===== src/rtl/iter_muldiv_calc_if.sv =====
`default_nettype none
// +------------------------------------------------------------------+
// | iter_muldiv_calc_if : operand load / control / result bundle     |
// | Rev 1.0                                                          |
// +------------------------------------------------------------------+
interface iter_muldiv_calc_if #(
   parameter int W = 32
);
   localparam int LANES = W / 8;
   localparam int LW    = (LANES > 1) ? $clog2(LANES) : 1;
   localparam int SW    = ((2 * W / 16) > 1) ? $clog2(2 * W / 16) : 1;

   logic            load_en;
   logic            load_x;
   logic [LW-1:0]   load_lane;
   logic [7:0]      in_data;
   logic            start;
   logic            op_mul;
   logic            is_signed;
   logic            busy;
   logic            done;
   logic            div_zero;
   logic [2*W-1:0]  result;
   logic [SW-1:0]   disp_sel;
   logic [15:0]     disp_data;

   modport master (
      output load_en, load_x, load_lane, in_data, start, op_mul, is_signed, disp_sel,
      input  busy, done, div_zero, result, disp_data
   );

   modport slave (
      input  load_en, load_x, load_lane, in_data, start, op_mul, is_signed, disp_sel,
      output busy, done, div_zero, result, disp_data
   );
endinterface
`default_nettype wire


===== src/rtl/iter_muldiv_calc.sv =====
`default_nettype none
// +------------------------------------------------------------------+
// | iter_muldiv_calc : one-bit-per-cycle shift-add mul / restoring   |
// | div core. Optional macro MULDIV_SIGNED_EN adds two's complement. |
// | Rev 1.0                                                          |
// +------------------------------------------------------------------+
module iter_muldiv_calc #(
   parameter int W = 32
) (
   input  logic               clk,
   input  logic               clear,
   iter_muldiv_calc_if.slave  bus
);
   localparam int LANES = W / 8;
   localparam int NWIN  = 2 * W / 16;
   localparam int CW    = $clog2(W + 1);

   localparam logic [0:0] S_IDLE = 1'b0;
   localparam logic [0:0] S_RUN  = 1'b1;

   logic [0:0]     state_q, state_d;
   logic [W-1:0]   x_q, x_d, y_q, y_d;
   logic [2*W-1:0] acc_q, acc_d;
   logic [W-1:0]   opnd_q, opnd_d;
   logic           op_mul_q, op_mul_d;
   logic [CW-1:0]  cnt_q, cnt_d;
   logic [2*W-1:0] result_q, result_d;
   logic           done_q, done_d;
   logic           div_zero_q, div_zero_d;

   logic           busy;
   logic           last;
   logic           take_start;
   logic [W-1:0]   mag_x, mag_y;
   logic [2*W-1:0] step, fin;
   logic [W:0]     mul_sum, div_r, div_rs;
   logic           div_ge;

   assign last       = (cnt_q == CW'(1));
   assign take_start = (state_q == S_IDLE) && bus.start;

   // acc holds {high product, remaining multiplier} for mul and
   // {partial remainder, dividend/quotient} for div.
   always_comb begin
      mul_sum = {1'b0, acc_q[2*W-1:W]} + (acc_q[0] ? {1'b0, opnd_q} : '0);
      div_r   = {acc_q[2*W-1:W], acc_q[W-1]};
      div_ge  = (div_r >= {1'b0, opnd_q});
      div_rs  = div_ge ? (div_r - {1'b0, opnd_q}) : div_r;
      step    = op_mul_q ? {mul_sum, acc_q[W-1:1]}
                         : {div_rs[W-1:0], acc_q[W-2:0], div_ge};
   end

`ifdef MULDIV_SIGNED_EN
   logic neg_a_q, neg_a_d, neg_b_q, neg_b_d;
   logic sx, sy;

   // neg_a: product / quotient sign, neg_b: remainder sign (dividend's).
   always_comb begin
      sx      = bus.is_signed & x_q[W-1];
      sy      = bus.is_signed & y_q[W-1];
      mag_x   = sx ? -x_q : x_q;
      mag_y   = sy ? -y_q : y_q;
      neg_a_d = neg_a_q;
      neg_b_d = neg_b_q;
      if (take_start) begin
         neg_a_d = bus.op_mul ? (sx ^ sy) : ((sx ^ sy) & (y_q != '0));
         neg_b_d = bus.op_mul ? 1'b0 : sx;
      end
      if (op_mul_q) begin
         fin = neg_a_q ? -step : step;
      end else begin
         fin = {(neg_b_q ? -step[2*W-1:W] : step[2*W-1:W]),
                (neg_a_q ? -step[W-1:0]   : step[W-1:0])};
      end
   end

   always_ff @(posedge clk) begin
      if (clear) begin
         neg_a_q <= 1'b0;
         neg_b_q <= 1'b0;
      end else begin
         neg_a_q <= neg_a_d;
         neg_b_q <= neg_b_d;
      end
   end
`else
   logic unused_is_signed;
   assign unused_is_signed = bus.is_signed;

   always_comb begin
      mag_x = x_q;
      mag_y = y_q;
      fin   = step;
   end
`endif

   // State register
   always_ff @(posedge clk) begin
      if (clear) state_q <= S_IDLE;
      else       state_q <= state_d;
   end

   // Next-state logic
   always_comb begin
      state_d = state_q;
      case (state_q)
         S_IDLE:  if (bus.start) state_d = S_RUN;
         S_RUN:   if (last)      state_d = S_IDLE;
         default: state_d = S_IDLE;
      endcase
   end

   // Output logic
   always_comb begin
      busy = (state_q == S_RUN);
   end

   always_comb begin
      x_d        = x_q;
      y_d        = y_q;
      acc_d      = acc_q;
      opnd_d     = opnd_q;
      op_mul_d   = op_mul_q;
      cnt_d      = cnt_q;
      result_d   = result_q;
      done_d     = 1'b0;
      div_zero_d = div_zero_q;

      if (bus.load_en && (int'(bus.load_lane) < LANES)) begin
         if (bus.load_x) x_d[{bus.load_lane, 3'b000} +: 8] = bus.in_data;
         else            y_d[{bus.load_lane, 3'b000} +: 8] = bus.in_data;
      end

      if (take_start) begin
         op_mul_d   = bus.op_mul;
         opnd_d     = bus.op_mul ? mag_x : mag_y;
         acc_d      = {{W{1'b0}}, (bus.op_mul ? mag_y : mag_x)};
         cnt_d      = CW'(W);
         div_zero_d = 1'b0;
      end else if (state_q == S_RUN) begin
         acc_d = step;
         cnt_d = cnt_q - CW'(1);
         if (last) begin
            result_d   = fin;
            done_d     = 1'b1;
            div_zero_d = !op_mul_q && (opnd_q == '0);
         end
      end
   end

   always_ff @(posedge clk) begin
      if (clear) begin
         x_q        <= '0;
         y_q        <= '0;
         acc_q      <= '0;
         opnd_q     <= '0;
         op_mul_q   <= 1'b0;
         cnt_q      <= '0;
         result_q   <= '0;
         done_q     <= 1'b0;
         div_zero_q <= 1'b0;
      end else begin
         x_q        <= x_d;
         y_q        <= y_d;
         acc_q      <= acc_d;
         opnd_q     <= opnd_d;
         op_mul_q   <= op_mul_d;
         cnt_q      <= cnt_d;
         result_q   <= result_d;
         done_q     <= done_d;
         div_zero_q <= div_zero_d;
      end
   end

   always_comb begin
      bus.disp_data = 16'h0000;
      if (int'(bus.disp_sel) < NWIN) bus.disp_data = result_q[{bus.disp_sel, 4'b0000} +: 16];
   end

   assign bus.busy     = busy;
   assign bus.done     = done_q;
   assign bus.div_zero = div_zero_q;
   assign bus.result   = result_q;
endmodule
`default_nettype wire


===== src/flat_wrapper.sv =====
// flat-port wrapper written by rule: the top's interface ports become plain ports
module iter_muldiv_calc_flat 
#(
   parameter int W = 32
)
  (clk, clear, bus_load_en, bus_load_x, bus_load_lane, bus_in_data, bus_start, bus_op_mul, bus_is_signed, bus_disp_sel, bus_busy, bus_done, bus_div_zero, bus_result, bus_disp_data);
  iter_muldiv_calc_if #(.W(W)) bus_i ();
  input  logic clk;
  input  logic clear;
  input wire logic [$bits(bus_i.load_en)-1:0] bus_load_en;
  input wire logic [$bits(bus_i.load_x)-1:0] bus_load_x;
  input wire logic [$bits(bus_i.load_lane)-1:0] bus_load_lane;
  input wire logic [$bits(bus_i.in_data)-1:0] bus_in_data;
  input wire logic [$bits(bus_i.start)-1:0] bus_start;
  input wire logic [$bits(bus_i.op_mul)-1:0] bus_op_mul;
  input wire logic [$bits(bus_i.is_signed)-1:0] bus_is_signed;
  input wire logic [$bits(bus_i.disp_sel)-1:0] bus_disp_sel;
  output wire logic [$bits(bus_i.busy)-1:0] bus_busy;
  output wire logic [$bits(bus_i.done)-1:0] bus_done;
  output wire logic [$bits(bus_i.div_zero)-1:0] bus_div_zero;
  output wire logic [$bits(bus_i.result)-1:0] bus_result;
  output wire logic [$bits(bus_i.disp_data)-1:0] bus_disp_data;
  assign bus_i.load_en = bus_load_en;
  assign bus_i.load_x = bus_load_x;
  assign bus_i.load_lane = bus_load_lane;
  assign bus_i.in_data = bus_in_data;
  assign bus_i.start = bus_start;
  assign bus_i.op_mul = bus_op_mul;
  assign bus_i.is_signed = bus_is_signed;
  assign bus_i.disp_sel = bus_disp_sel;
  assign bus_busy = bus_i.busy;
  assign bus_done = bus_i.done;
  assign bus_div_zero = bus_i.div_zero;
  assign bus_result = bus_i.result;
  assign bus_disp_data = bus_i.disp_data;
  iter_muldiv_calc #(.W(W)) u_core (.clk(clk), .clear(clear), .bus(bus_i));
endmodule

===== config.mk =====
export PLATFORM = ihp-sg13g2
export DESIGN_NAME = iter_muldiv_calc_flat
export DESIGN_NICKNAME = d
export VERILOG_FILES = /design/src/rtl/iter_muldiv_calc_if.sv /design/src/rtl/iter_muldiv_calc.sv /design/src/flat_wrapper.sv
export SDC_FILE = /design/constraint.sdc
export NUM_CORES = 1
export LEC_CHECK = 0
export BUFFER_PORTS_ARGS = -buffer_cell sg13g2_buf_2
export CORE_UTILIZATION = 63
export DETAILED_ROUTE_END_ITERATION = 10
export PLACE_DENSITY = 0.87
export SETUP_SLACK_MARGIN = 0.5
export SLEW_MARGIN = 5
export SYNTH_ARGS = -nofsm -noshare
export SYNTH_HDL_FRONTEND = slang
export SYNTH_SLANG_ARGS = --single-unit

===== constraint.sdc =====
create_clock -name clk -period 2.8 [get_ports clk]
set_input_delay 0.56 -clock clk [delete_from_list [all_inputs] [get_ports clk]]
set_output_delay 0.56 -clock clk [all_outputs]
set_load 0.02 [all_outputs]

===== ihp-sg13g2_excerpts/config.mk =====
# From ihp-sg13g2/config.mk (excerpt)
# The design's config.mk overrides what is set with ?=.
export DONT_USE_CELLS += \
sg13g2_lgcp_1 \
sg13g2_sighold \
sg13g2_slgcp_1 \
sg13g2_dfrbp_2
export IO_PLACER_V ?= Metal2
export IO_PLACER_H ?= Metal3
export CORE_MARGIN ?= 17.5
export PLACE_DENSITY ?= 0.65
export MIN_ROUTING_LAYER    ?= Metal2
export MAX_ROUTING_LAYER    ?= Metal5

===== ihp-sg13g2_excerpts/tech.lef =====
# From ihp-sg13g2/lef/sg13g2_tech.lef (excerpt)
LAYER Metal1
  TYPE ROUTING ;
  DIRECTION HORIZONTAL ;
  PITCH 0.42 ;
  WIDTH 0.16 ;
END Metal1
LAYER Metal2
  TYPE ROUTING ;
  DIRECTION VERTICAL ;
  PITCH 0.48 ;
  WIDTH 0.20 ;
END Metal2
LAYER Metal3
  TYPE ROUTING ;
  DIRECTION HORIZONTAL ;
  PITCH 0.42 ;
  WIDTH 0.20 ;
END Metal3
LAYER Metal4
  TYPE ROUTING ;
  DIRECTION VERTICAL ;
  PITCH 0.48 ;
  WIDTH 0.20 ;
END Metal4
LAYER Metal5
  TYPE ROUTING ;
  DIRECTION HORIZONTAL ;
  PITCH 0.42 ;
  WIDTH 0.20 ;
END Metal5
# From ihp-sg13g2/lef/sg13g2_stdcell.lef (excerpt)
SITE CoreSite
  CLASS CORE ;
  SIZE 0.48 BY 3.78 ;
END CoreSite

===== ihp-sg13g2_excerpts/setRC.tcl =====
# From ihp-sg13g2/setRC.tcl (excerpt)
# kohm/um and pF/um, for estimates until the routed wires are extracted.
set_layer_rc -layer Metal2 -resistance 2.53519E-03 -capacitance 1.69121E-04
set_layer_rc -layer Metal3 -resistance 1.54329E-03 -capacitance 1.82832E-04
set_layer_rc -layer Metal4 -resistance 6.31424E-04 -capacitance 1.66454E-04
set_layer_rc -layer Metal5 -resistance 6.84051E-04 -capacitance 8.57431E-05
set_wire_rc -signal -resistance 2.07259E-03 -capacitance 1.73072E-04
set_wire_rc -clock -resistance 2.48603E-03 -capacitance 1.44812E-04

===== ihp-sg13g2_excerpts/cells.lib =====
/* Parts of the Liberty data used for synthesis and timing (excerpt, values as in the source).
   Cells: for some kinds of gate, the type with the most instances after synthesis (run 1). Some
   cells of the worst setup path after layout (run 1) are included. Some of that path's arcs have
   their delay table, with only the index points near the path's slews and loads. Of an arc's
   conditions, only those that set its delay on the path are kept. Other cells, attributes and
   tables are omitted. */
/* ihp-sg13g2/lib/sg13g2_stdcell_typ_1p20V_25C.lib */
library (sg13g2_stdcell_typ_1p20V_25C) {
  delay_model : table_lookup;
  capacitive_load_unit (1,pf);
  leakage_power_unit : "1pW";
  time_unit : "1ns";
  voltage_unit : "1V";
  nom_temperature : 25;
  nom_voltage : 1.2;
  operating_conditions (sg13g2_stdcell_typ_1p20V_25C) {
    process : 1;
    temperature : 25;
    voltage : 1.2;
  }
  lu_table_template (TIMING_DELAY_7x7ds1) {
    variable_1 : input_net_transition;
    variable_2 : total_output_net_capacitance;
  }
  cell (sg13g2_a21o_1) {
    area : 12.7008;
    pin (X) {
      direction : "output";
      function : "((A1*A2)+B1)";
      timing () {
        related_pin : "A1";
        timing_sense : positive_unate;
        timing_type : combinational;
        when : "!B1";
        cell_rise (TIMING_DELAY_7x7ds1) {
          index_1 ("0.0186, 0.0966");
          index_2 ("0.001, 0.0234");
          values ( \
            "0.0807687, 0.15146", \
            "0.116643, 0.187459" \
          );
        }
      }
    }
    pin (A1) {
      direction : "input";
      capacitance : 0.00271758;
    }
    pin (A2) {
      direction : "input";
      capacitance : 0.00280734;
    }
    pin (B1) {
      direction : "input";
      capacitance : 0.00263163;
    }
  }
  cell (sg13g2_a21oi_1) {
    area : 9.072;
    cell_leakage_power : 114.477;
    pin (Y) {
      direction : "output";
      function : "!((A1*A2)+B1)";
    }
    pin (A1) {
      direction : "input";
      capacitance : 0.00301392;
    }
    pin (A2) {
      direction : "input";
      capacitance : 0.00304949;
    }
    pin (B1) {
      direction : "input";
      capacitance : 0.00287829;
    }
  }
  cell (sg13g2_buf_8) {
    area : 23.5872;
    pin (X) {
      direction : "output";
      function : "A";
      timing () {
        related_pin : "A";
        timing_sense : positive_unate;
        timing_type : combinational;
        cell_rise (TIMING_DELAY_7x7ds1) {
          index_1 ("0.174, 0.3294, 0.6408");
          index_2 ("0.001, 0.1872, 0.312");
          values ( \
            "0.118276, 0.194256, 0.23788", \
            "0.153844, 0.234287, 0.277558", \
            "0.202884, 0.292883, 0.335451" \
          );
        }
      }
    }
    pin (A) {
      direction : "input";
      capacitance : 0.00856578;
    }
  }
  cell (sg13g2_dfrbpq_1) {
    area : 48.9888;
    cell_leakage_power : 510.516;
    pin (Q) {
      direction : "output";
      function : "IQ";
    }
    pin (CLK) {
      direction : "input";
      capacitance : 0.00276968;
    }
    pin (D) {
      direction : "input";
      capacitance : 0.00141962;
    }
    pin (RESET_B) {
      direction : "input";
      capacitance : 0.00508666;
    }
    ff (IQ,IQN) {
      clear : "RESET_B'";
      clocked_on : "CLK";
      next_state : "D";
    }
  }
  cell (sg13g2_nand2_1) {
    area : 7.2576;
    cell_leakage_power : 81.2456;
    pin (Y) {
      direction : "output";
      function : "!(A*B)";
    }
    pin (A) {
      direction : "input";
      capacitance : 0.00288593;
    }
    pin (B) {
      direction : "input";
      capacitance : 0.00297812;
    }
  }
  cell (sg13g2_nand4_1) {
    area : 10.8864;
    pin (Y) {
      direction : "output";
      function : "!(A*B*C*D)";
      timing () {
        related_pin : "D";
        timing_sense : negative_unate;
        timing_type : combinational;
        cell_fall (TIMING_DELAY_7x7ds1) {
          index_1 ("0.0186, 0.0966, 0.174");
          index_2 ("0.001, 0.0234");
          values ( \
            "0.0829563, 0.26089", \
            "0.108794, 0.289985", \
            "0.1265, 0.313436" \
          );
        }
      }
    }
    pin (A) {
      direction : "input";
      capacitance : 0.00287103;
    }
    pin (B) {
      direction : "input";
      capacitance : 0.00301034;
    }
    pin (C) {
      direction : "input";
      capacitance : 0.00302907;
    }
    pin (D) {
      direction : "input";
      capacitance : 0.00299934;
    }
  }
  cell (sg13g2_nor2_1) {
    area : 7.2576;
    cell_leakage_power : 82.9235;
    pin (Y) {
      direction : "output";
      function : "!(A+B)";
    }
    pin (A) {
      direction : "input";
      capacitance : 0.00304068;
    }
    pin (B) {
      direction : "input";
      capacitance : 0.00291906;
    }
  }
  cell (sg13g2_nor4_2) {
    area : 21.7728;
    pin (Y) {
      direction : "output";
      function : "!(A+B+C+D)";
      timing () {
        related_pin : "A";
        timing_sense : negative_unate;
        timing_type : combinational;
        cell_rise (TIMING_DELAY_7x7ds1) {
          index_1 ("0.0186, 0.0966");
          index_2 ("0.001, 0.0468");
          values ( \
            "0.111204, 0.386114", \
            "0.13666, 0.41212" \
          );
        }
      }
    }
    pin (A) {
      direction : "input";
      capacitance : 0.00575888;
    }
    pin (B) {
      direction : "input";
      capacitance : 0.00571716;
    }
    pin (C) {
      direction : "input";
      capacitance : 0.00567206;
    }
    pin (D) {
      direction : "input";
      capacitance : 0.00553397;
    }
  }
  cell (sg13g2_o21ai_1) {
    area : 9.072;
    cell_leakage_power : 126.64;
    pin (Y) {
      direction : "output";
      function : "!((A1+A2)*B1)";
      timing () {
        related_pin : "A1";
        timing_sense : negative_unate;
        timing_type : combinational;
        cell_fall (TIMING_DELAY_7x7ds1) {
          index_1 ("0.0966, 0.174");
          index_2 ("0.001, 0.0234, 0.039");
          values ( \
            "0.0732122, 0.176555, 0.241735", \
            "0.089886, 0.206298, 0.274053" \
          );
        }
      }
    }
    pin (A1) {
      direction : "input";
      capacitance : 0.00337155;
    }
    pin (A2) {
      direction : "input";
      capacitance : 0.0033406;
    }
    pin (B1) {
      direction : "input";
      capacitance : 0.00320963;
    }
  }
}

# Cells and area after synthesis (run 1), for the excerpt's cell types
# synth_cell_usage
lib_cell	count	area_um2
nand2_1	297	2155.5
nor2_1	288	2090.2
dfrbpq_1	234	11463.4
a21oi_1	202	1832.5
o21ai_1	198	1796.3
a21o_1	27	342.9
nand4_1	26	283.0
buf_8	21	495.3
nor4_2	5	108.9
types not in the excerpt (32)	1010	10875.8
all cells	2308	31443.8

# Cell delays on the worst setup path of the routed design (run 1)
# With extracted wires. A load is pins plus wire; the timer also models wire resistance, so a delay can differ from the table's value at that load.
# layout_launch
kind	register to register
launch_clk_at_ns	0.2981
# layout_path_arcs
lib_cell	arc	edges	input_wire_delay_ns	input_transition_ns	load_cap_pF	arc_delay_ns	t_out_ns
dfrbpq_1	CLK to Q	rise to fall	0.0000	0.0285	0.0130	0.1882	0.4862
xor2_1	A to X	fall to fall	0.0002	0.0480	0.0072	0.1155	0.6020
nor4_2	A to Y	fall to rise	0.0001	0.0637	0.0136	0.2018	0.8039
buf_1	A to X	rise to rise	0.0001	0.1735	0.0047	0.1148	0.9188
buf_1	A to X	rise to rise	0.0001	0.0346	0.0060	0.0713	0.9902
buf_1	A to X	rise to rise	0.0001	0.0341	0.0069	0.0735	1.0638
buf_1	A to X	rise to rise	0.0001	0.0372	0.0074	0.0763	1.1402
a21o_1	A1 to X	rise to rise	0.0000	0.0393	0.0158	0.1368	1.2770
nor3_1	B to Y	rise to fall	0.0002	0.0776	0.0112	0.0775	1.3547
nor4_2	A to Y	fall to rise	0.0002	0.0543	0.0129	0.1941	1.5490
o21ai_1	A1 to Y	rise to fall	0.0002	0.1652	0.0261	0.2142	1.7634
nand4_1	C to Y	fall to rise	0.0006	0.1742	0.0089	0.1163	1.8804
nand4_1	D to Y	rise to fall	0.0001	0.0838	0.0108	0.1832	2.0636
o21ai_1	A2 to Y	fall to rise	0.0001	0.1536	0.0144	0.2078	2.2715
buf_8	A to X	rise to rise	0.0001	0.1835	0.0553	0.1420	2.4136
buf_1	A to X	rise to rise	0.0015	0.0457	0.0069	0.0786	2.4937
nand2_2	A to Y	rise to fall	0.0001	0.0378	0.0259	0.0901	2.5839
buf_2	A to X	fall to fall	0.0001	0.0954	0.0117	0.1114	2.6954
nor4_2	C to Y	fall to rise	0.0002	0.0323	0.0066	0.1293	2.8249
or3_1	B to X	rise to rise	0.0001	0.1209	0.0290	0.1918	3.0168
o21ai_1	A2 to Y	rise to fall	0.0009	0.1242	0.0036	0.0800	3.0977
# layout_path_end
t_arrival_ns	3.0977
required_ns	2.9650
path_slack_ns	-0.1327

==> impl_metrics.tcl, run 1 <==
set metrics [dict create \
    status "complete, but fails checks" \
    violations "setup timing" \
    synth_top_area_share_pct 36.5 \
    setup.worst_path.start "u_core.acc_q[45]" \
    min_period_ns 2.93 \
    min_path_type "reg2reg" \
    synth-seq-area-share_pct 36.5 \
    syn_area_per_cell_um2 13.6 \
    synthToLayoutAreaGrowth_pct 15.6 \
    clock-sinks 234 \
    wl_per_cell_um 28.5 \
    mostFrequentLayoutCell "buf_1" \
    critPathLaunchType "register" \
    p_per_area_nw_per_um2 407 \
    p_seq_share_pct 34.5 \
    synthTopCellsByArea "dfrbpq_1 36%, nand2_1 6.9%, nor2_1 6.6%" \
    rsz0062_at_grt "yes" \
    metal4_length_um 9230 \
    placed_cells 2686 \
    required_ns 2.97 \
    clk_latency_ns 0.30 \
    fin_ws_ns -0.133 \
    hold_viol 0 \
    skew_ns 0.0171 \
    fin_crit_sh_pct 105 \
    p_clk_share_pct 20.2 \
    die_x_um 258 \
    slew_headroom_pct 75.2 \
    dieArea_um2 66800 \
    clk_path_buf_depth 3 \
    grtUsageTotal_pct 15.0 \
    final_layout_size_suffix_gt1_share_pct 8.82 \
    initial_core_util_pct 64.4 \
    synth_warnings 1 \
    wl_um 79600 \
    clock-root-buffer "buf_8" \
    antenna_found_initial 0 \
    drtIter0Drc 2031 \
    synthCells 2308 \
    ioPinCount 102 \
    switchingPower_w 0.00477 \
    cts.htree.levels 3 \
    dr.pass1.iters 7 \
    diodes 0 \
    setup_violations 56 \
    placed_cell_area_um2 33900 \
    hold_start "u_core.mag_x[11]" \
    hold_slack_ns 0.313 \
    p_leak_nw 1010 \
    final_area_um2 36300 \
    worst_slew_pin_slew_ns 0.623 \
    r2r-start "u_core.acc_q[45]" \
    cts_tree "built" \
    switching_share_pct 32.2 \
    hpwlAfterDp_um 61400 \
    finalMaxSlewViolations 0 \
    path_class "reg2reg" \
    die_height_um 258 \
    ir_drop_v 0.0175 \
    cts_hold_repair.buffers 0 \
    drc 0 \
    drv_cap 0 \
    wl_metal3_um 31500 \
    vias_per_cell 6.72 \
    instances_no_fill 2789 \
    synth.distinct_cells 41 \
    final_antenna_net_count 0 \
    cts_buffers 39 \
    core_area_um2 48800 \
    worstPathMaxFanout 7 \
    grt_pass1_wl_um 118000 \
    synth_area_um2 31400 \
    ys_ff_latch 234 \
    rows 58 \
    drv_fanout 0 \
    final_cell_mix "312 x buf_1, 294 x nand2_1, 287 x nor2_1, 234 x tiehi, 224 x dfrbpq_1" \
    n_fill_cell 2101 \
    layout.nets 2807 \
    clk_pin_slew_worst_paths_ns 0.03 \
    grt_max_degree 9 \
    place_congestion 0.553 \
    power_frac_comb_pct 45.3 \
    worstSetupEndpointType "register" \
    grt_pass1_vias 16707 \
    worstPathArrival_ns 3.10 \
    yosys.area.top_type "dfrbpq_1" \
    port_buffers 100 \
    grt_remaining_overflow 0 \
    nWellTaps 0 \
    num_vias 18740 \
    wl_metal2_um 38500 \
    clock.fmax_mhz 341 \
    utilization_pct 74.4 \
    intPower_w 0.0100 \
]
cell families after synthesis:
family,count (synthesis),synth area share (%)
AND/OR/NAND/NOR,1057,28.1
AO/OA/AOI/OAI,507,15.8
XOR/XNOR,108,4.99
multiplexers,79,5.57
flip-flops,234,36.5
buffers and inverters,322,9.02
other,1,0.0231
cell usage after synthesis:
| master | number |
|---|---|
| nor2_1 | 288 |
| a21o_1 | 27 |
| and4_1 | 3 |
| nor2_2 | 1 |
| nor4_1 | 23 |
| a21oi_2 | 4 |
| nand2_1 | 297 |
| buf_2 | 32 |
| or2_1 | 21 |
| nor2b_1 | 40 |
| nand3_1 | 165 |
| buf_4 | 19 |
| mux4_1 | 16 |
| or3_1 | 9 |
| xnor2_1 | 87 |
| a21oi_1 | 202 |
| and2_1 | 22 |
| xor2_1 | 21 |
| buf_1 | 182 |
| tiehi | 1 |
| mux2_1 | 63 |
| nor4_2 | 5 |
| nand4_1 | 26 |
| dfrbpq_1 | 234 |
| a21o_2 | 2 |
| nor3_1 | 57 |
| nor2b_2 | 1 |
| a221oi_1 | 33 |
| nor3_2 | 1 |
| nand2b_1 | 73 |
| inv_2 | 3 |
| and3_1 | 7 |
| buf_8 | 21 |
| and2_2 | 2 |
| o21ai_1 | 198 |
| inv_1 | 63 |
| or4_1 | 5 |
| nand2_2 | 3 |
| buf_16 | 2 |
| a22oi_1 | 41 |
| nand3b_1 | 8 |
power groups by stage:
stage               clock (W)  sequential (W)  combinational (W)
detailed placement          0         0.00513            0.00534
floorplan                   0         0.00499            0.00410
global route          0.00310         0.00513            0.00714
CTS                   0.00298         0.00510            0.00593
finish                0.00298         0.00511            0.00670
global placement            0         0.00512            0.00524
worst max-delay path, cell delays in order (launching register included):
cell and delay, ns:
dfrbpq_1 0.19, xor2_1 0.12, nor4_2 0.20, buf_1 0.11, buf_1 0.07, buf_1 0.07
buf_1 0.08, a21o_1 0.14, nor3_1 0.08, nor4_2 0.19, o21ai_1 0.21, nand4_1 0.12
nand4_1 0.18, o21ai_1 0.21, buf_8 0.14, buf_1 0.08, nand2_2 0.09, buf_2 0.11
nor4_2 0.13, or3_1 0.19, o21ai_1 0.08
flip-flops by register name, indices dropped and copies added, names as in the netlist:
name,flops
u_core.opnd_q,32
u_core.mag_y,32
u_core.cnt_q,6
u_core.acc_q,64
u_core.bus.done,1
u_core.bus.div_zero,1
u_core.mag_x,32
u_core.bus.busy,1
u_core.bus.result,64
u_core.op_mul_q,1
final timing paths:
kind / endpoint / slack, ns / cells past startpoint
max: u_core.bus.result[56] / -0.13 / 20
min: u_core.mag_x[11] / 0.31 / 2
max reg2reg: u_core.bus.result[56] / -0.13 / 20
min reg2reg: u_core.mag_x[11] / 0.31 / 2
per-layer routing:
metal	vias up	part of all wire (%)	global-route usage, %
Metal1	8754	-	-
Metal2	8525	48	39.3
Metal3	1426	40	21.4
Metal4	35	12	1.38
Metal5	-	0.42	0
layout make-up:
type	instances	area (µm²)	share of cell area [%]
clock buffers	42	1710	4.70
inverters	66	365	1.00
multi-input cells	1751	17200	47.4
flip-flops and latches	234	11500	31.6
tie cells	234	1700	4.67
repair buffers	462	3860	10.6
what timing repair did:
action	4_1_cts	5_1_grt
endpoints found under the setup margin	66	66
pin swaps	66	32
gates resized for setup	31	27
setup buffers	52	9
per-stage QoR:
step / setup TNS (ns) / setup WS (ns) / power, W
after detailed placement: -0.0174 / -0.0174 / 0.0105
after floorplan: 0 / 0.481 / 0.00909
after global routing: -13.21 / -0.271 / 0.0154
after CTS: 0 / 0.0852 / 0.0140
after global placement: 0 / 0.0417 / 0.0104
final: -3.56 / -0.133 / 0.0148
Power figures use the tool's default switching activity.
==> run 2: changes to the inputs <==
CORE_UTILIZATION = 55   (was 63)
PLACE_DENSITY = 0.78   (was 0.87)
==> impl_metrics.tcl, run 2 (synthesis gave the netlist of run 1 again) <==
set metrics [dict create \
    fin_crit_sh_pct 103 \
    path_class "reg2reg" \
    hpwlAfterDp_um 61800 \
    ioPinCount 102 \
    ir_drop_v 0.00980 \
    metal4_length_um 5850 \
    core_area_um2 55900 \
    dp_slack_ns -0.00691 \
    worstPathMaxFanout 8 \
    wl_um 77800 \
    slew_headroom_pct 78.6 \
    seq_area_um2 11500 \
    wl_metal3_um 32400 \
    multi_input_area_um2 17200 \
    num_vias 17842 \
    worstSetupEndpointType "register" \
    placed_cells 2693 \
    worst_path_largest_cell_delay_ns 0.30 \
    clk_latency_ns 0.29 \
    diodes 0 \
    clock-root-buffer "buf_8" \
    n_fill_cell 2883 \
    holdPathStages 2 \
    fin_ws_ns -0.0966 \
    dieArea_um2 75100 \
    p_seq_share_pct 35.7 \
    setup_violations 31 \
    power_frac_comb_pct 43.4 \
    p_clk_share_pct 20.9 \
    cts_buffers 39 \
    final_cell_mix "301 x buf_1, 297 x nand2_1, 287 x nor2_1, 234 x tiehi, 227 x dfrbpq_1" \
    die_height_um 274 \
    cp_common_cell "buf_2" \
    nWellTaps 0 \
    drtIter0Drc 1512 \
    required_ns 2.96 \
    final_antenna_net_count 0 \
    grtUsageTotal_pct 13.1 \
    worstPathArrival_ns 3.06 \
    min_period_ns 2.90 \
    drv_fanout 0 \
    wl_per_cell_um 28.0 \
    switchingPower_w 0.00471 \
    skew_ns 0.00937 \
    vias_per_cell 6.43 \
    instances_no_fill 2775 \
    wl_metal2_um 39500 \
    worstPathCellList "nand2b_1 -> a21o_1 -> and2_1 -> a221oi_1 -> buf_2 -> nand3b_1 -> a221oi_1 -> or4_1 -> nand4_1 -> nand4_1 -> o21ai_1 -> buf_2 -> buf_8 -> nand3_1 -> xnor2_1 -> o21ai_1 -> buf_2 -> a21oi_2" \
    initial_core_util_pct 56.2 \
    cts.htree.levels 3 \
    hold_slack_ns 0.313 \
    dr.pass1.iters 5 \
    layout.nets 2793 \
    clk_path_buf_depth 3 \
    p_leak_nw 1420 \
    worst_slew_pin_slew_ns 0.537 \
    rr_worst_depth 18 \
    port_buffers 100 \
    hold_viol 0 \
    drc 0 \
    rsz0062_at_grt "yes" \
    synthToLayoutAreaGrowth_pct 15.0 \
    place_congestion 0.512 \
    drv_cap 0 \
    cts_tree "built" \
    status "complete, but fails checks" \
    critPathLaunchType "register" \
    clk_pin_slew_worst_paths_ns 0.03 \
    switching_share_pct 32.8 \
    power_w 0.0143 \
    die_x_um 274 \
    utilization_pct 64.7 \
    rows 62 \
    grt_pass1_wl_um 117000 \
    worst_path_max_delay_cell "dfrbpq_1" \
    grt_max_degree 9 \
    grt_pass1_vias 16518 \
    clock-sinks 234 \
    intPower_w 0.00963 \
    mostFrequentLayoutCell "buf_1" \
    grt_remaining_overflow 0 \
    antenna_found_initial 0 \
    cts_hold_repair.buffers 0 \
    p_per_area_nw_per_um2 397 \
    finalMaxSlewViolations 0 \
    final_layout_size_suffix_gt1_share_pct 8.43 \
    violations "setup timing" \
    clock.fmax_mhz 345 \
    min_path_type "reg2reg" \
]
==> run 2: changes by cell type in the layout (fill, tap and decap cells not counted), moves of 3 or more <==
cell,delta
nand2_1,+3
buf_4,+3
buf_8,-4
mux2_2,-4
dfrbpq_1,+3
buf_1,-11
dfrbpq_2,-3
mux2_1,+4
nand2_2,-3
==> run 2: final cells by class <==
cell class	instances	share of cell area [%]
tie	234	4.70
multi-input combinational	1751	47.7
sequential	234	31.7
clock buffer	42	4.73
inverter	66	1.01
timing repair buffer	448	10.2
==> run 2: layer usage <==
metal | global-route usage [%] | up-vias | part of all wire [%]
Metal1 | - | 8707 | -
Metal2 | 33.5 | 8247 | 51
Metal3 | 19.5 | 878 | 42
Metal4 | 0.782 | 10 | 7.5
Metal5 | 0 | - | 0.098
==> run 2: through the flow <==
step	area (µm²)	setup TNS (ns)
finish	36200	-1.12
global route	36200	-9.59
CTS	36000	0
detailed placement	33900	-0.00872
global placement	33900	0
floorplan	33100	0
==> run 2: worst max-delay path, delay by kind of cell (launching register included) <==
| family | cells | cell delay [ns] |
|---|---|---|
| flip-flops | 1 | 0.30 |
| XOR/XNOR | 1 | 0.12 |
| AND/OR/NAND/NOR | 7 | 0.90 |
| buffers and inverters | 4 | 0.56 |
| AO/OA/AOI/OAI | 6 | 0.87 |
==> run 2: final timing paths <==
check / startpoint / end / slack, ns
worst max-delay path: u_core.acc_q[34] / u_core.bus.result[46] / -0.1
worst min register to register: u_core.mag_y[2] / u_core.mag_y[2] / 0.31
worst min-delay path: u_core.mag_y[2] / u_core.mag_y[2] / 0.31
worst max register to register: u_core.acc_q[34] / u_core.bus.result[46] / -0.1
==> run 2: power by group through the flow <==
stage / sequential [W] / clock, W / combinational (W)
2_1_floorplan: 0.00499 / 0 / 0.00410
3_3_place_gp: 0.00513 / 0 / 0.00533
3_5_place_dp: 0.00514 / 0 / 0.00545
4_1_cts: 0.00510 / 0.00299 / 0.00595
5_1_grt: 0.00514 / 0.00311 / 0.00671
6_report: 0.00511 / 0.00299 / 0.00623
==> run 2: timing repair <==
action,in CTS,in global routing
pin swaps,50,38
resized for setup,19,21
setup buffers,28,12
endpoints found under the setup margin,66,66
==> run 3: changes to the inputs <==
ABC_AREA = 1   (was unset)
PLACE_DENSITY = 0.79   (was 0.78)
==> impl_metrics.tcl, run 3 <==
set metrics [dict create \
    status "complete, but fails checks" \
    violations "setup timing" \
    worst_slew_pin_slew_ns 0.428 \
    synth_most_common_cell "nand2_1" \
    final_antenna_net_count 0 \
    synth_warnings 1 \
    rsz0062_at_grt "yes" \
    dp_slack_ns -0.355 \
    power_w 0.0102 \
    min_period_ns 3.82 \
    cp_common_cell "buf_1" \
    fin_crit_sh_pct 136 \
    drv_fanout 0 \
    endpoint "u_core.acc_q[34]" \
    slew_headroom_pct 82.9 \
    wl_um 79100 \
    setup.worst_path.start "u_core.acc_q[32]" \
    rr_worst_depth 45 \
    grt_remaining_overflow 0 \
    rrSetupSlack_ns -1.02 \
    path_class "reg2reg" \
    wl_per_cell_um 28.3 \
    ir_drop_v 0.0100 \
    r2r-start "u_core.acc_q[32]" \
    clk_latency_ns 0.30 \
    cts_tree "built" \
    drc 0 \
    synth.distinct_cells 38 \
    mostFrequentLayoutCell "buf_1" \
    synth-seq-area-share_pct 41.6 \
    place_congestion 0.526 \
    layout.nets 2811 \
    worstPathArrival_ns 3.99 \
    clock.fmax_mhz 262 \
    finalMaxSlewViolations 0 \
    antenna_found_initial 0 \
    ioPinCount 102 \
    syn_area_per_cell_um2 13.7 \
    dieArea_um2 67000 \
    skew_ns 0.0153 \
    required_ns 2.98 \
    hold_viol 0 \
    final_cell_mix "430 x buf_1, 298 x o21ai_1, 282 x nand2_1, 234 x tiehi, 228 x dfrbpq_1" \
    cts_buffers 39 \
    yosys.area.top_type "dfrbpq_1" \
    synthCells 2012 \
    initial_core_util_pct 56.3 \
    synth_common_cells "362 x nand2_1, 298 x o21ai_1, 244 x a21oi_1, 234 x dfrbpq_1, 157 x inv_1" \
    reg2reg_to "u_core.acc_q[34]" \
    setup_violations 66 \
    worstSetupEndpointType "register" \
    fin_ws_ns -1.02 \
    p_per_area_nw_per_um2 286 \
    final_layout_size_suffix_gt1_share_pct 20.1 \
    clock-root-buffer "buf_8" \
    synthTopCellsByArea "dfrbpq_1 42%, o21ai_1 9.8%, nand2_1 9.5%" \
    vias_per_cell 6.26 \
    diodes 0 \
    worst_path_max_delay_cell "dfrbpq_2" \
    synth_area_um2 27600 \
    grt_pass1_wl_um 109000 \
    nWellTaps 0 \
    clock-sinks 234 \
    grtUsageTotal_pct 14.0 \
    drtIter0Drc 1676 \
    cts.htree.levels 3 \
    worst_path_largest_cell_delay_ns 0.22 \
    p_leak_nw 1120 \
    critPathLaunchType "register" \
    die_x_um 259 \
    drv_cap 0 \
    ys.flop_type "dfrbpq_1" \
    rows 58 \
    synth_top_area_share_pct 41.6 \
    min_path_type "reg2reg" \
    grt_max_degree 9 \
    grt_pass1_vias 15716 \
    dr.pass1.iters 5 \
    hpwlAfterDp_um 51300 \
    core_area_um2 48900 \
    port_buffers 100 \
    worstPathMaxFanout 4 \
    synthToLayoutAreaGrowth_pct 28.9 \
    clk_path_buf_depth 3 \
    n_fill_cell 2105 \
    ys_ff_latch 234 \
    num_vias 17475 \
    clk_pin_slew_worst_paths_ns 0.03 \
    die_height_um 259 \
]
[run 3: cell count changes in the layout (fill, tap and decap cells not counted), moves of 34 or more]
cell,before,now
nand2b_1,73,27
inv_1,63,156
mux2_1,62,24
nand2_2,3,169
nor2_1,287,113
o21ai_1,198,298
buf_1,301,430
inv_2,3,37
xnor2_1,87,30
nand3_1,165,51
buf_2,133,173
[run 3: cell families (layout without fill, tap and decap cells)]
family / count (synthesis) / in the layout / synth area share (%)
other cells: 1 / 234 / 0.0263
simple gates: 774 / 774 / 23.3
buf+inv: 345 / 893 / 11.3
compound gates: 594 / 594 / 20.1
flops: 234 / 234 / 41.6
mux: 24 / 24 / 1.58
xor+xnor: 40 / 40 / 2.11
[run 3: metrics by stage]
stage	std cells	hold slack (ns)	instance area (µm²)	setup TNS [ns]	utilization (%)
detailed placement	2480	0.301	30600	-12.47	62.5
global route	2793	0.322	35500	-53.46	72.6
CTS	2775	0.308	34600	-7.73	70.8
floorplan	2245	0.277	29400	0	-
global placement	2479	0.292	30600	-6.03	62.5
finish	2793	0.305	35500	-38.83	72.6
[run 3: where the power goes]
group          internal [W]  switching, W
Clock               0.00194       0.00104
Combinational       0.00106       0.00136
Sequential          0.00469     0.0000822
Total               0.00769       0.00248
[run 3: how the worst min path moves through the flow]
stage	start	to	slack, ns	cells after the start
2_1_floorplan	u_core.mag_x[12]	u_core.mag_x[12]	0.28	2
5_1_grt	u_core.bus.result[59]	u_core.bus.result[59]	0.32	2
6_report	u_core.cnt_q[0]	u_core.cnt_q[0]	0.31	2
3_5_place_dp	u_core.mag_x[10]	u_core.mag_x[10]	0.30	2
4_1_cts	u_core.mag_x[10]	u_core.mag_x[10]	0.31	2
3_3_place_gp	u_core.acc_q[7]	u_core.acc_q[7]	0.29	2
[run 3: timing repair]
action,in CTS,in global routing
hold buffers,0,0
resized for setup,89,163
pin swaps,43,50
setup buffers,253,18
endpoints found under the setup margin,66,66
[run 3: per-layer routing]
metal / wire, µm / global-route usage, % / part of all wire [%]
Metal5: 190 / 0 / 0.24
Metal4: 12000 / 2.92 / 15
Metal3: 29900 / 19.7 / 38
Metal2: 37000 / 35.3 / 47
[run 3: worst max-delay path, delay by kind of cell (launching register included)]
kind,cells,cell delay (ns)
compound gates,3,0.28
buf+inv,37,2.79
flops,1,0.22
xor+xnor,1,0.13
simple gates,4,0.24
[run 3: area by class of cell]
| type | instances | area (µm²) | area share, % |
|---|---|---|---|
| sequential | 234 | 11500 | 32.3 |
| inverter | 201 | 1250 | 3.52 |
| timing repair buffer | 650 | 5900 | 16.6 |
| clock buffer | 42 | 1710 | 4.81 |
| multi-input combinational | 1432 | 13500 | 38.0 |
| tie | 234 | 1700 | 4.78 |
